$ cat src/rtl/alu8_status_pkg.sv
// Shared types and bit positions for the alu8 result/status stage.
package alu8_status_pkg;

  typedef enum logic [1:0] {
    IDLE   = 2'd0,
    ADJ_LO = 2'd1,
    ADJ_HI = 2'd2
  } state_e;

  localparam int P_C = 0;
  localparam int P_Z = 1;
  localparam int P_I = 2;
  localparam int P_D = 3;
  localparam int P_B = 4;
  localparam int P_U = 5;
  localparam int P_V = 6;
  localparam int P_N = 7;

  localparam int U_C = 0;
  localparam int U_Z = 1;
  localparam int U_V = 2;
  localparam int U_N = 3;

  // Everything a decimal operation needs once the operand buses have moved on.
  typedef struct packed {
    logic       sub;
    logic       lo_fix;
    logic       hi_fix;
    logic       c;
    logic       n;
    logic       v;
    logic       z;
    logic [3:0] upd;
  } dec_ctx_t;

  function automatic logic [7:0] upd_flags(input logic [7:0] p, input logic [3:0] upd,
                                           input logic n, input logic v,
                                           input logic z, input logic c);
    logic [7:0] r;
    r = p;
    if (upd[U_N]) r[P_N] = n;
    if (upd[U_V]) r[P_V] = v;
    if (upd[U_Z]) r[P_Z] = z;
    if (upd[U_C]) r[P_C] = c;
    return r;
  endfunction

endpackage

$ cat src/rtl/alu8_status_bcd_nibble_adj.sv
// Combinational BCD nibble correction: +6 (add) or -6 (sub) when enabled,
// with the carry/borrow that the correction pushes into the next nibble.
module bcd_nibble_adj
  import alu8_status_pkg::*;
(
  input  logic       en,
  input  logic       sub,
  input  logic [3:0] nib,
  output logic [3:0] nib_o,
  output logic       cy
);

  always_comb begin
    nib_o = nib;
    cy    = 1'b0;
    if (en) begin
      nib_o = sub ? (nib - 4'd6) : (nib + 4'd6);
      cy    = sub ? (nib < 4'd6) : (nib > 4'd9);
    end
  end

endmodule

$ cat src/rtl/alu8_status.sv
// Result hold register and 6502 status register P behind alu8.
// Optional NMOS-style decimal adjust enabled by ALU8_STATUS_DECIMAL_EN.
module alu8_status
  import alu8_status_pkg::*;
#(
  parameter logic [7:0] P_RESET   = 8'h24,
  parameter logic [7:0] ADD_RESET = 8'h00
) (
  input  logic       CLK,
  input  logic       RST,
  input  logic       LOAD,
  input  logic [7:0] A,
  input  logic [7:0] B,
  input  logic       CI,
  input  logic [7:0] F,
  input  logic       CO,
  input  logic       SUB,
  input  logic       DEC,
  input  logic [3:0] UPD,
  input  logic       PLOAD,
  input  logic [7:0] PSET,
  output logic [7:0] ADD,
  output logic [7:0] P,
  output logic       BUSY,
  output logic       VALID
);

`ifdef ALU8_STATUS_DECIMAL_EN
  localparam logic DEC_EN = 1'b1;
`else
  localparam logic DEC_EN = 1'b0;
`endif

  state_e     state_q, state_d;
  logic [7:0] add_q, add_d;
  logic [7:0] p_q, p_d;
  logic       valid_q, valid_d;
  logic [7:0] work_q, work_d;
  dec_ctx_t   ctx_q, ctx_d;

  logic       n_bin, z_bin, v_bin, lo_fix, hi_fix, dec_start;
  logic       adj_en, adj_cy;
  logic [3:0] adj_nib, adj_nib_o;

  // Binary flags and decimal-correction decisions, all taken from the LOAD-cycle inputs.
  always_comb begin
    n_bin     = F[7];
    z_bin     = (F == 8'h00);
    v_bin     = SUB ? ((A[7] ^ B[7]) & (A[7] ^ F[7])) : (~(A[7] ^ B[7]) & (A[7] ^ F[7]));
    lo_fix    = SUB ? ({1'b0, A[3:0]} < ({1'b0, B[3:0]} + {4'b0, ~CI}))
                    : (({1'b0, A[3:0]} + {1'b0, B[3:0]} + {4'b0, CI}) > 5'd9);
    hi_fix    = SUB ? ~CO : ({CO, F} > 9'h099);
    dec_start = DEC_EN & LOAD & DEC & p_q[P_D];
  end

  assign adj_en  = (state_q == ADJ_HI) ? ctx_q.hi_fix : ctx_q.lo_fix;
  assign adj_nib = (state_q == ADJ_HI) ? work_q[7:4] : work_q[3:0];

  bcd_nibble_adj u_adj (
    .en    (adj_en),
    .sub   (ctx_q.sub),
    .nib   (adj_nib),
    .nib_o (adj_nib_o),
    .cy    (adj_cy)
  );

  always_comb begin
    state_d = state_q;
    add_d   = add_q;
    p_d     = p_q;
    valid_d = 1'b0;
    work_d  = work_q;
    ctx_d   = ctx_q;
    unique case (state_q)
      IDLE: begin
        if (dec_start) begin
          work_d       = F;
          ctx_d.sub    = SUB;
          ctx_d.lo_fix = lo_fix;
          ctx_d.hi_fix = hi_fix;
          ctx_d.c      = SUB ? CO : hi_fix;
          ctx_d.n      = n_bin;
          ctx_d.v      = v_bin;
          ctx_d.z      = z_bin;
          ctx_d.upd    = UPD;
          state_d      = ADJ_LO;
        end else if (LOAD) begin
          add_d   = F;
          p_d     = upd_flags(p_q, UPD, n_bin, v_bin, z_bin, CO);
          valid_d = 1'b1;
        end
      end
      ADJ_LO: begin
        // The low-nibble correction ripples one unit into the high nibble.
        work_d  = {(ctx_q.sub ? (work_q[7:4] - {3'b0, adj_cy}) : (work_q[7:4] + {3'b0, adj_cy})),
                   adj_nib_o};
        state_d = ADJ_HI;
      end
      ADJ_HI: begin
        add_d   = {adj_nib_o, work_q[3:0]};
        p_d     = upd_flags(p_q, ctx_q.upd, ctx_q.n, ctx_q.v, ctx_q.z, ctx_q.c);
        valid_d = 1'b1;
        state_d = IDLE;
      end
      default: state_d = IDLE;
    endcase
    if (PLOAD) p_d = PSET;
    p_d[P_U] = 1'b1;
  end

  always_ff @(posedge CLK) begin
    if (RST) begin
      state_q <= IDLE;
      add_q   <= ADD_RESET;
      p_q     <= P_RESET | 8'h20;
      valid_q <= 1'b0;
    end else begin
      state_q <= state_d;
      add_q   <= add_d;
      p_q     <= p_d;
      valid_q <= valid_d;
    end
  end

  always_ff @(posedge CLK) begin
    work_q <= work_d;
    ctx_q  <= ctx_d;
  end

  assign ADD   = add_q;
  assign P     = p_q;
  assign VALID = valid_q;
`ifdef ALU8_STATUS_DECIMAL_EN
  assign BUSY  = (state_q != IDLE);
`else
  assign BUSY  = 1'b0;
`endif

endmodule
$ cat config.mk
export PLATFORM = ihp-sg13g2
export DESIGN_NAME = alu8_status
export DESIGN_NICKNAME = d
export VERILOG_FILES = /design/src/rtl/alu8_status_pkg.sv /design/src/rtl/alu8_status_bcd_nibble_adj.sv /design/src/rtl/alu8_status.sv
export SDC_FILE = /design/constraint.sdc
export NUM_CORES = 1
export LEC_CHECK = 0
export ABC_AREA = 0
export BUFFER_PORTS_ARGS = -buffer_cell sg13g2_buf_2
export CORE_AREA = 25 25 88 91
export CTS_CLUSTER_DIAMETER = 80
export CTS_CLUSTER_SIZE = 4
export DETAILED_ROUTE_END_ITERATION = 12
export DIE_AREA = 0 0 113 116
export PLACE_DENSITY = 0.78
export SLEW_MARGIN = 20
export SYNTH_ARGS = -nofsm -noshare
export SYNTH_HDL_FRONTEND = slang
export SYNTH_HIERARCHICAL = 1
export SYNTH_SLANG_ARGS = --single-unit
$ cat constraint.sdc
create_clock -name CLK -period 1 [get_ports CLK]
set_clock_uncertainty 0.05 [all_clocks]
set_input_delay 0.2 -clock CLK [delete_from_list [all_inputs] [get_ports CLK]]
set_output_delay 0.2 -clock CLK [all_outputs]
set_load 0.02 [all_outputs]
-- Yosys cells after proc, flatten, opt, wreduce, memory -nomap -nowiden
Cells that the tools add are included.
Widths: inputs -> output; s select.
- flip-flop bits (word level): 23
- input bits: 44
- output and inout bits: 18
- logic and storage cells: 47
- equal/unequal tests: 9
- multiplexer cells: 14
- bitwise gates (word level): 5
- reduce and logical (&&, ||, !) cells: 9
- operators by type and width (cell ; number):
    $mux 8 ; 4
    $pmux 8 s2 ; 1
    $reduce_and 4->1 ; 4
    $ne 3x3->1 const B ; 5
    $logic_not 8->1 ; 1
    $mux 1 ; 6
    $mux 4 ; 1
    $ne 2x2->1 const B ; 2
    $pmux 2 s2 ; 1
    $reduce_bool 3->1 ; 1
    $and 1x1->1 ; 2
    $eq 2x1->1 const B ; 1
    $eq 2x2->1 const B ; 1
    $logic_not 2->1 ; 1
    $pmux 1 s2 ; 1
    $reduce_and 2->1 ; 1
    $reduce_bool 2->1 ; 1
    $xor 1x1->1 ; 2
    $not 1->1 ; 1

-- Depth between registers and ports, before layout
Gate-level depths: netlist of run 1.
- depth after elaboration: 8
- depth in mapped cells: 4
- mapped depth without buffers: 4

-- Worst setup path after synthesis of run 1
OpenSTA, ideal clock, no wires.
- path kind: in2reg
- start point: input port SUB
- end point: register p_q[6], in the netlist P[6]
- library setup time: 0.126 ns
- arrival time: 0.602 ns
- required time: 0.824 ns
- slack: 0.222 ns
- stages on the path: 4
- path buffers: 0
- cells stage by stage: xor2_1 -> mux2_1 -> o21ai_1 -> a21oi_1
- cells in the longest elaborated chain, start to end: 5
- RTL lines (what ; RTL line ; RTL):
    start: declaration ; alu8_status.sv:17 ; input logic SUB,
    $mux 1 ; alu8_status.sv:49 ; v_bin = SUB ? ((A[7] ^ B[7]) & (A[7] ^ F[7])) : (~(A[7] ^ B[7]) & (A[7] ^ F[7]));
    $mux 1 ; alu8_status_pkg.sv:42 ; if (upd[U_V]) r[P_V] = v;
    $mux 8 ; alu8_status.sv:87 ; end else if (LOAD) begin
    $mux 8 ; - ;
    $mux 8 ; alu8_status.sv:107 ; if (PLOAD) p_d = PSET;
    end signal: assignment ; alu8_status.sv:115 ; p_q <= P_RESET | 8'h20;
    end signal: assignment ; alu8_status.sv:120 ; p_q <= p_d;
    end: declaration ; alu8_status.sv:36 ; logic [7:0] p_q, p_d;
Every way passes these cells. The select of a mux whose other input is x is not followed.
A chain may end at the register's enable or synchronous reset.

-- Final worst setup path of run 1
- start point: register p_q[7], in the netlist P[7]
- end point: output port P[7]
- RTL lines (what ; RTL line ; RTL):
    end: declaration ; alu8_status.sv:23 ; output logic [7:0] P,
No word-level cell between the ends.

==> results.env, run 1 <==
ROUTEDLENGTHMETAL2_UM=1870
POWER.LEAKAGE_nW=133
REQUIRED_PS=750
DP_WORST_SETUP_SLACK_PS=94.6
FINISH.NET_COUNT=193
MULTIINPUTGATEAREA_UM2=570
SYNTHSIMPLEGATEAREAFRAC_PCT=22.6
PINS_OVER_THEIR_FANOUT_LIMIT=0
FIRSTDRTPASSITERS=4
POST_CTS.RESIZED_INSTANCES=0
FINAL_PERIOD_MINUS_WORST_SETUP_SLACK_PS=739
FRACTION_OF_FINAL_LAYOUT_CELLS_SIZED_BEYOND_DRIVE_STRENGTH_1_PCT=33.3
NUM-FILL-CELLS=258
AREA.SEQUENTIAL_UM2=784
YOSYSSEQAREASHARE_PCT=54.8
FLOORPLAN.ROWS=17
CLOCK-SINKS=16
DRT-VIAS-PER-INSTANCE=4.71
CORE-AREA_UM2=4010
IO_PINS=62
GRT_MAX_DEGREE=9
TAPCELL.INSERTED=0
SYNTH_COMPOUND_GATE_AREA_SHARE_PCT=11.2
CRIT_TYPE='reg2out'
DRV_CAP=0
DETAILEDROUTE.FIRSTITERATIONVIOLATIONS=41
WORST_PATH_MAX_DELAY_CELL='sg13g2_dfrbpq_1'
SLOWEST_DELAY_PS=200
STARTING_DENSITY_PCT=35.7
FIRST_GLOBAL_VIAS=777
PERIOD_SHARE_PCT=73.9
YOSYSTOPAREACELLSHARE_PCT=54.8
FINALSETUPVIOLATIONS=0
METAL4_WIRELENGTH_UM=39
RUN_STATUS='complete, no violations'
HOLD_VIOLATIONS=0
WORST_HOLD_SLACK_PS=90.4
WORST-R2R-SETUP-SLACK_PS=390
LARGEST_VDD_SUPPLY_DROP_mV=3.50
CTS_INSERTED_BUFFERS=5
MEAN_INSTANCE_SIZE_IN_THE_SYNTHESIZED_NETLIST_UM2=17.0
GRT_PASS1_WL_UM=5280
PORT_BUFFERS=42
SETUP_TOTAL_NEGATIVE_SLACK_PS=0
WORST_SLEW_MARGIN_REL_PCT=94.2
PATH_CELLS='buf_2'
WL_PER_CELL_UM=24.2
HIGHEST_ATTAINABLE_CLOCK_FREQUENCY_MHz=1350
FINISH.UTILIZATION_PCT=49.0
CRIT_FAMILY='flip-flops'
ANTENNA_FOUND_INITIAL=0
TRACK_USAGE_PCT=3.99
CELLPOWERDENSITY_nW_PER_UM2=670
DIE_H_UM=116
ROUTE.ANTENNA.REMAINING_NETS=0
DIE-WIDTH_UM=113
TIGHTEST_HOLD_CHECK_TYPE='in2reg'
LAYOUT_SETUP_WS_PS=261
WORSTSKEWPAIRLATENCY_PS=180
CRITICAL_PATH_BUF_INV_COUNT=1
WORSTSETUPENDPOINTTYPE='output pin'
SYN-CELL-AREA_UM2=1430
START_KIND='register'
DETAILROUTE.VIA_COUNT=693
POST_SYNTH_NUM_CELL_TYPES=19
YOSYS-MUX-AREA-FRACTION_PCT=5.07
WORST_SETUP_HOLD_PATH_CLK_SLEW_PS=50
SYNTH_CELLS=84
CRIT_ARRIVAL_PS=490
SYNTH_COMB_AREA_LEADER='simple AND/OR/NAND/NOR gates'
AREA_GROWTH_SYN_TO_LAYOUT_PCT=37.3
REMAINING_DRC_ERRORS=0
DIE_AREA_UM2=13100
CTSROOTBUFFERMASTER='sg13g2_buf_2'
FFS_LATCHES_SYNTH=16
TIMING_MAX_TRANSITION_VIOLATIONS_FINAL=0
GRT_SETUP_UNREPAIRED='no'
FINAL_COMMON_CELL='sg13g2_buf_2'
ROUTED_WL_UM=3560
YOSYS.AREA.TOP_TYPE='sg13g2_dfrbpq_1'
CTS.HOLD.BUFFERS_ADDED=0
LAYOUT.CELLS.MOST_COMMON_LIST='sg13g2_buf_2, sg13g2_tiehi, sg13g2_dfrbpq_1'
GPL.FINAL_WEIGHTED_CONGESTION=0.534
YOSYSWARNINGS=5
SYNTHXORXNORAREAFRAC_PCT=1.01
DIODES=0
TRITONCTS='done'
MAX-CLOCK-PATH-BUFFERS=2
PLACE.DETAILED.HPWL_UM=3020
WORST-PATH-MAX-FANOUT=2
WORST-SLEW-PIN-TRANSITION_PS=145
GRT-OVFL-TOTAL=0
SYNTH.AREA.TOP_CELLS='sg13g2_dfrbpq_1, sg13g2_a21oi_1, sg13g2_nand2_1'
DR_WL_METAL3_UM=1650
H-TREE-DEPTH=2
POSTCTSSETUPREPAIRBUFS=0
[through the flow]
step / power (mW) / std cells / area (um2)
after floorplan: 1.01 / 100 / 1550
after global placement: 1.09 / 142 / 1920
after detailed placement: 1.09 / 142 / 1920
after CTS: 1.33 / 147 / 1970
after global routing: 1.38 / 147 / 1970
final: 1.32 / 147 / 1970
[cells in the mapped netlist]
cell type	count
sg13g2_nor2_1	2
sg13g2_mux2_1	4
sg13g2_nor4_2	2
sg13g2_a221oi_1	1
sg13g2_o21ai_1	3
sg13g2_tielo	1
sg13g2_nand4_1	1
sg13g2_a21oi_1	13
sg13g2_buf_2	1
sg13g2_nand2b_1	12
sg13g2_tiehi	1
sg13g2_buf_4	1
sg13g2_xor2_1	1
sg13g2_nor2b_1	3
sg13g2_or2_1	1
sg13g2_dfrbpq_1	16
sg13g2_buf_1	4
sg13g2_inv_1	2
sg13g2_nand2_1	15
[power breakdown]
group	total, mW	switching [mW]	internal (mW)
sequential	0.909	0.0105	0.899
clock	0.237	0.138	0.0987
combinational	0.171	0.0894	0.0814
[state kept, by name, summed over array words and instances (netlist names)]
| register | count |
|---|---|
| P | 7 |
| VALID | 1 |
| ADD | 8 |
[cell families (layout without fill, tap and decap cells)]
logic type | after synthesis | after routing
simple gates | 36 | 36
compound gates | 17 | 17
flops | 16 | 16
buf+inv | 8 | 55
mux | 4 | 4
other cells | 2 | 18
xor+xnor | 1 | 1
[routing by layer]
metal	share of wire (%)	global-route usage, %	vias up
Metal1	-	-	397
Metal5	0	0	-
Metal4	1.1	0	0
Metal2	53	9.67	290
Metal3	46	6.58	6
[area by class of cell]
| class | instances | share of cell area [%] |
|---|---|---|
| flip-flops and latches | 16 | 39.9 |
| multi-input cells | 58 | 29.0 |
| repair buffers | 48 | 21.6 |
| tie cells | 18 | 6.65 |
| clock buffers | 5 | 2.31 |
| inverters | 2 | 0.554 |
[final timing paths]
kind,startpoint,endpoint,cells past startpoint
hold reg to reg,ADD[2],ADD[2],2
setup / recovery,P[7],P[7],1
hold / removal,RST,ADD[5],2
setup reg to reg,P[7],P[7],3
Power figures use the tool's default switching activity.
==> inputs of run 2 (changes only) <==
Settings changed: ABC_AREA 0 to 1, PLACE_DENSITY 0.78 to 0.81.
Clock period 1 ns to 0.8 ns, I/O delays scaled along.
==> results.env, run 2 <==
RUN_STATUS='complete, no violations'
PORT_BUFFERS=42
LAYOUT.CELLS.MOST_COMMON_LIST='sg13g2_buf_2, sg13g2_tiehi, sg13g2_dfrbpq_1, sg13g2_a21oi_1'
DRV_CAP=0
AREA.SEQUENTIAL_UM2=784
YS_TOP_CELLS_BY_COUNT='sg13g2_a21oi_1, sg13g2_dfrbpq_1, sg13g2_inv_1, sg13g2_o21ai_1, sg13g2_nand2_1'
POWER.LEAKAGE_nW=131
TRITONCTS='done'
WORST-PATH-MAX-FANOUT=2
CLOCK-SINKS=16
PLACED_CELL_AREA_UM2=1970
CTS_INSERTED_BUFFERS=5
WORST-SLEW-PIN-TRANSITION_PS=142
CRIT_ARRIVAL_PS=510
CRITICAL_PATH_BUF_INV_COUNT=1
SYNTH_CELLS=91
TRACK_USAGE_PCT=4.16
HOLD_VIOLATIONS=0
TAPCELL.INSERTED=0
FLOORPLAN.ROWS=17
ROUTEDLENGTHMETAL2_UM=2530
FINISH.NET_COUNT=201
CELLPOWERDENSITY_nW_PER_UM2=834
HIGHEST_ATTAINABLE_CLOCK_FREQUENCY_MHz=1390
CRIT_FAMILY='flip-flops'
TOP_USAGE_LAYER='Metal2'
ROUTED_WL_UM=3780
PLACE.DETAILED.HPWL_UM=3270
PINS_OVER_THEIR_FANOUT_LIMIT=0
YOSYS.AREA.TOP_TYPE='sg13g2_dfrbpq_1'
MAX-CLOCK-PATH-BUFFERS=2
REMAINING_DRC_ERRORS=0
WL_PER_CELL_UM=24.4
GRTUSAGEMETAL2_PCT=12.6
GRT_PASS1_WL_UM=5440
STARTING_DENSITY_PCT=38.0
WORST_SETUP_HOLD_PATH_CLK_SLEW_PS=50
PERIOD_SHARE_PCT=89.9
TIGHTEST_HOLD_CHECK_TYPE='in2reg'
POST-ROUTE-CELL-AREA_UM2=2020
GPL.FINAL_WEIGHTED_CONGESTION=0.510
SLOWEST_DELAY_PS=210
GRTUSAGEMETAL4_PCT=0
NUM-FILL-CELLS=256
YOSYSWARNINGS=5
SYNTH.AREA.TOP_CELLS='sg13g2_dfrbpq_1, sg13g2_a21oi_1, sg13g2_o21ai_1'
YOSYSSEQAREASHARE_PCT=51.5
CORE-AREA_UM2=4010
FINAL_PERIOD_MINUS_WORST_SETUP_SLACK_PS=720
SYN-CELL-AREA_UM2=1520
ROUTE.ANTENNA.REMAINING_NETS=0
DETAILEDROUTE.FIRSTITERATIONVIOLATIONS=48
DIE_H_UM=116
POST_SYNTH_NUM_CELL_TYPES=23
LARGEST_REGISTER_FFS=8
YOSYSTOPAREACELLSHARE_PCT=51.5
DR_WL_METAL3_UM=1230
TIMING_MAX_TRANSITION_VIOLATIONS_FINAL=0
START_KIND='register'
GRT_SETUP_UNREPAIRED='no'
WORST_PATH_MAX_DELAY_CELL='sg13g2_dfrbpq_1'
CRIT_TYPE='reg2out'
DP_WORST_SETUP_SLACK_PS=-3.26
LAYOUT_SETUP_WS_PS=80.5
FINAL_COMMON_CELL='sg13g2_buf_2'
CTS.HOLD.BUFFERS_ADDED=0
CTSROOTBUFFERMASTER='sg13g2_buf_2'
POSTCTSSETUPREPAIRBUFS=0
GRT-OVFL-TOTAL=0
ANTENNA_FOUND_INITIAL=0
FFS_LATCHES_SYNTH=16
LARGEST_VDD_SUPPLY_DROP_mV=4.28
AREA_GROWTH_SYN_TO_LAYOUT_PCT=32.5
METAL4_WIRELENGTH_UM=24
DRT-VIAS-PER-INSTANCE=4.79
SYNTH_TOP_FLOP_CELL='sg13g2_dfrbpq_1'
IO_PINS=62
DIE-WIDTH_UM=113
PATH_CELLS='buf_2'
FRACTION_OF_FINAL_LAYOUT_CELLS_SIZED_BEYOND_DRIVE_STRENGTH_1_PCT=36.1
FIRSTDRTPASSITERS=4
GLOBAL_ROUTING_METAL3_RESOURCE_UTILIZATION_PCT=4.82
SETUP_TOTAL_NEGATIVE_SLACK_PS=0
DETAILROUTE.VIA_COUNT=742
FINISH.UTILIZATION_PCT=50.3
FINALSETUPVIOLATIONS=0
REQUIRED_PS=590
MULTIINPUTGATEAREA_UM2=526
MEAN_INSTANCE_SIZE_IN_THE_SYNTHESIZED_NETLIST_UM2=16.7
FIRST_GLOBAL_VIAS=742
WORSTSKEWPAIRLATENCY_PS=180
DIODES=0
GRT_MAX_DEGREE=9
WORSTSETUPENDPOINTTYPE='output pin'
POST_CTS.RESIZED_INSTANCES=0
WORST_SLEW_MARGIN_REL_PCT=94.3
WORST_HOLD_SLACK_PS=95.3
H-TREE-DEPTH=2
DIE_AREA_UM2=13100
[run 2: report_power, final]
group,switching [mW],internal (mW)
combinational,0.135,0.102
clock,0.174,0.123
sequential,0.0167,1.13
total,0.326,1.36
[run 2: layout make-up]
type,count,area share (%)
clock buffer,5,2.25
inverter,15,4.05
multi-input combinational,52,26.1
sequential,16,38.8
tie,18,6.47
timing repair buffer,49,22.3
[run 2: final timing paths]
path              startpoint  endpoint  slack, ps  depth (start not counted)
hold reg to reg       ADD[7]    ADD[7]        240                          2
setup reg to reg      ADD[0]    ADD[0]        270                          2
hold / removal       PSET[4]      P[4]        100                          3
setup / recovery      ADD[0]    ADD[0]         80                          1
[run 2: logic make-up after synthesis]
kind of cell | after synthesis | synth area share (%)
compound gates | 35 | 22.2
xor+xnor | 2 | 1.91
buf+inv | 21 | 13.0
flops | 16 | 51.5
other cells | 2 | 0.954
simple gates | 15 | 10.5
[run 2: metrics by stage]
stage,power [mW],cells
finish,1.68,155
global route,1.75,155
CTS,1.69,155
detailed placement,1.40,150
global placement,1.39,150
floorplan,1.29,107
[run 2: per-layer routing]
layer	vias to the layer above	part of all wire (%)
Metal5	-	0
Metal4	0	0.63
Metal3	6	32
Metal2	316	67
Metal1	420	-
==> inputs of run 3 (changes only) <==
Settings changed: PLACE_DENSITY 0.81 to 0.72.
==> results.env, run 3 (synthesized netlist as in run 2, its figures left out) <==
DRV_CAP=0
MIN_DELAY_WORST_ENDPOINT='P[6]'
H-TREE-DEPTH=2
FINAL_PERIOD_MINUS_WORST_SETUP_SLACK_PS=704
STARTING_DENSITY_PCT=38.0
GRT-OVFL-TOTAL=0
CELLPOWERDENSITY_nW_PER_UM2=814
PORT_BUFFERS=42
DRT-VIAS-PER-INSTANCE=4.43
WORST-R2R-SETUP-SLACK_PS=270
WORST_SETUP_HOLD_PATH_CLK_SLEW_PS=50
CTS.HOLD.BUFFERS_ADDED=0
INTERNAL_POWER_mW=1.37
POST_CTS.RESIZED_INSTANCES=0
DIE_AREA_UM2=13100
CRIT_FAMILY='flip-flops'
HOLD_DEPTH=2
PINS_OVER_THEIR_FANOUT_LIMIT=0
PLACED_CELL_AREA_UM2=2030
REMAINING_DRC_ERRORS=0
AREA_GROWTH_SYN_TO_LAYOUT_PCT=36.1
POSTCTSSETUPREPAIRBUFS=0
FINALSETUPVIOLATIONS=0
TIMING_MAX_TRANSITION_VIOLATIONS_FINAL=0
CRIT_TYPE='reg2out'
ROUTED_WL_UM=3530
TRITONCTS='done'
WORST-SLEW-PIN-TRANSITION_PS=110
REQUIRED_PS=590
WORSTSKEWPAIRLATENCY_PS=180
LARGEST_VDD_SUPPLY_DROP_mV=4.61
LAYOUT.CELLS.MOST_COMMON_LIST='sg13g2_buf_2, sg13g2_tiehi, sg13g2_dfrbpq_1, sg13g2_a21oi_1'
CORE-AREA_UM2=4010
ANTENNA_FOUND_INITIAL=0
TRACK_USAGE_PCT=4.00
TIMING.HOLD.WORST.START='RST'
DETAILEDROUTE.FIRSTITERATIONVIOLATIONS=32
SEQPWRFRAC_PCT=68.1
WORST_PATH_MAX_DELAY_CELL='sg13g2_dfrbpq_1'
CLOCK-SINKS=16
GRT_SETUP_UNREPAIRED='no'
P_COMB_SHARE_PCT=14.6
GRT_MAX_DEGREE=9
DETAILROUTE.VIA_COUNT=695
FIRST_GLOBAL_VIAS=754
IO_PINS=62
DIE-WIDTH_UM=113
POST-ROUTE-CELL-AREA_UM2=2070
TIMING.RR.END='P[7]'
FLOORPLAN.ROWS=17
TIGHTEST_HOLD_CHECK_TYPE='in2reg'
FRACTION_OF_FINAL_LAYOUT_CELLS_SIZED_BEYOND_DRIVE_STRENGTH_1_PCT=37.6
P_SWITCHING_uW=319
FIRSTDRTPASSITERS=4
DIODES=0
CRITICAL_PATH.REG2REG.STARTPOINT='P[7]'
PERIOD_SHARE_PCT=88.0
GPL.FINAL_WEIGHTED_CONGESTION=0.501
WL_PER_CELL_UM=22.5
CTS_INSERTED_BUFFERS=5
SETUP_TOTAL_NEGATIVE_SLACK_PS=0
PLACE.DETAILED.HPWL_UM=3100
DIE_H_UM=116
CRIT_ARRIVAL_PS=490
FF2FF_PATH_DEPTH=3
CTSROOTBUFFERMASTER='sg13g2_buf_2'
CLOCK_NETWORK_POWER_SHARE_PCT=17.3
MAX-CLOCK-PATH-BUFFERS=2
HOLD_VIOLATIONS=0
WORST-PATH-MAX-FANOUT=2
START_KIND='register'
TAPCELL.INSERTED=0
PATH_CELLS='buf_2'
LARGEST_REGISTER_FFS=8
WORSTSETUPENDPOINTTYPE='output pin'
HIGHEST_ATTAINABLE_CLOCK_FREQUENCY_MHz=1420
RUN_STATUS='complete, no violations'
GRT_PASS1_WL_UM=5310
CRITICAL_PATH_BUF_INV_COUNT=1
FINAL_COMMON_CELL='sg13g2_buf_2'
P_SW_SHARE_PCT=18.9
FINISH.NET_COUNT=203
SLOWEST_DELAY_PS=200
WORST_SLEW_MARGIN_REL_PCT=95.6
ROUTE.ANTENNA.REMAINING_NETS=0
POWER.LEAKAGE_nW=129
## run 3: power groups by stage
stage	clock [mW]	combinational, mW	sequential [mW]
after global routing	0.336	0.272	1.15
after CTS	0.307	0.249	1.15
after detailed placement	0	0.248	1.16
after floorplan	0	0.104	1.19
after global placement	0	0.244	1.16
final	0.292	0.246	1.15
## run 3: layout make-up
type	instances	area (um2)
multi-input cells	52	526
tie cells	18	131
inverters	15	81.6
clock buffers	5	45.4
flip-flops and latches	16	784
repair buffers	51	504
fillers	255	1940
## run 3: how the worst max path moves through the flow
stage | startpoint | endpoint | slack (ps) | cells after the start
CTS | P[1] | P[1] | 80 | 1
finish | P[1] | P[1] | 100 | 1
detailed placement | RST | ADD[3] | 30 | 5
floorplan | LOAD | P[0] | 180 | 4
global placement | RST | P[0] | 40 | 5
global route | ADD[6] | ADD[6] | 40 | 1
## run 3: through the flow
stage | total power [mW] | worst slack (ps) | hold WS, ps | util (%) | instances
2_1_floorplan | 1.29 | 180 | 160 | - | 107
3_3_place_gp | 1.40 | 43.5 | 230 | 50.5 | 152
3_5_place_dp | 1.41 | 29.6 | 233 | 50.5 | 152
4_1_cts | 1.70 | 83.1 | 55.4 | 51.7 | 157
5_1_grt | 1.76 | 43.5 | 44.5 | 51.7 | 157
6_report | 1.69 | 95.7 | 60.4 | 51.7 | 157
## run 3: metal layers
| metal | wire length, um | GRT usage, % |
|---|---|---|
| Metal3 | 1210 | 5.52 |
| Metal2 | 2290 | 11.0 |
| Metal4 | 25 | 0 |
| Metal5 | 0 | 0 |
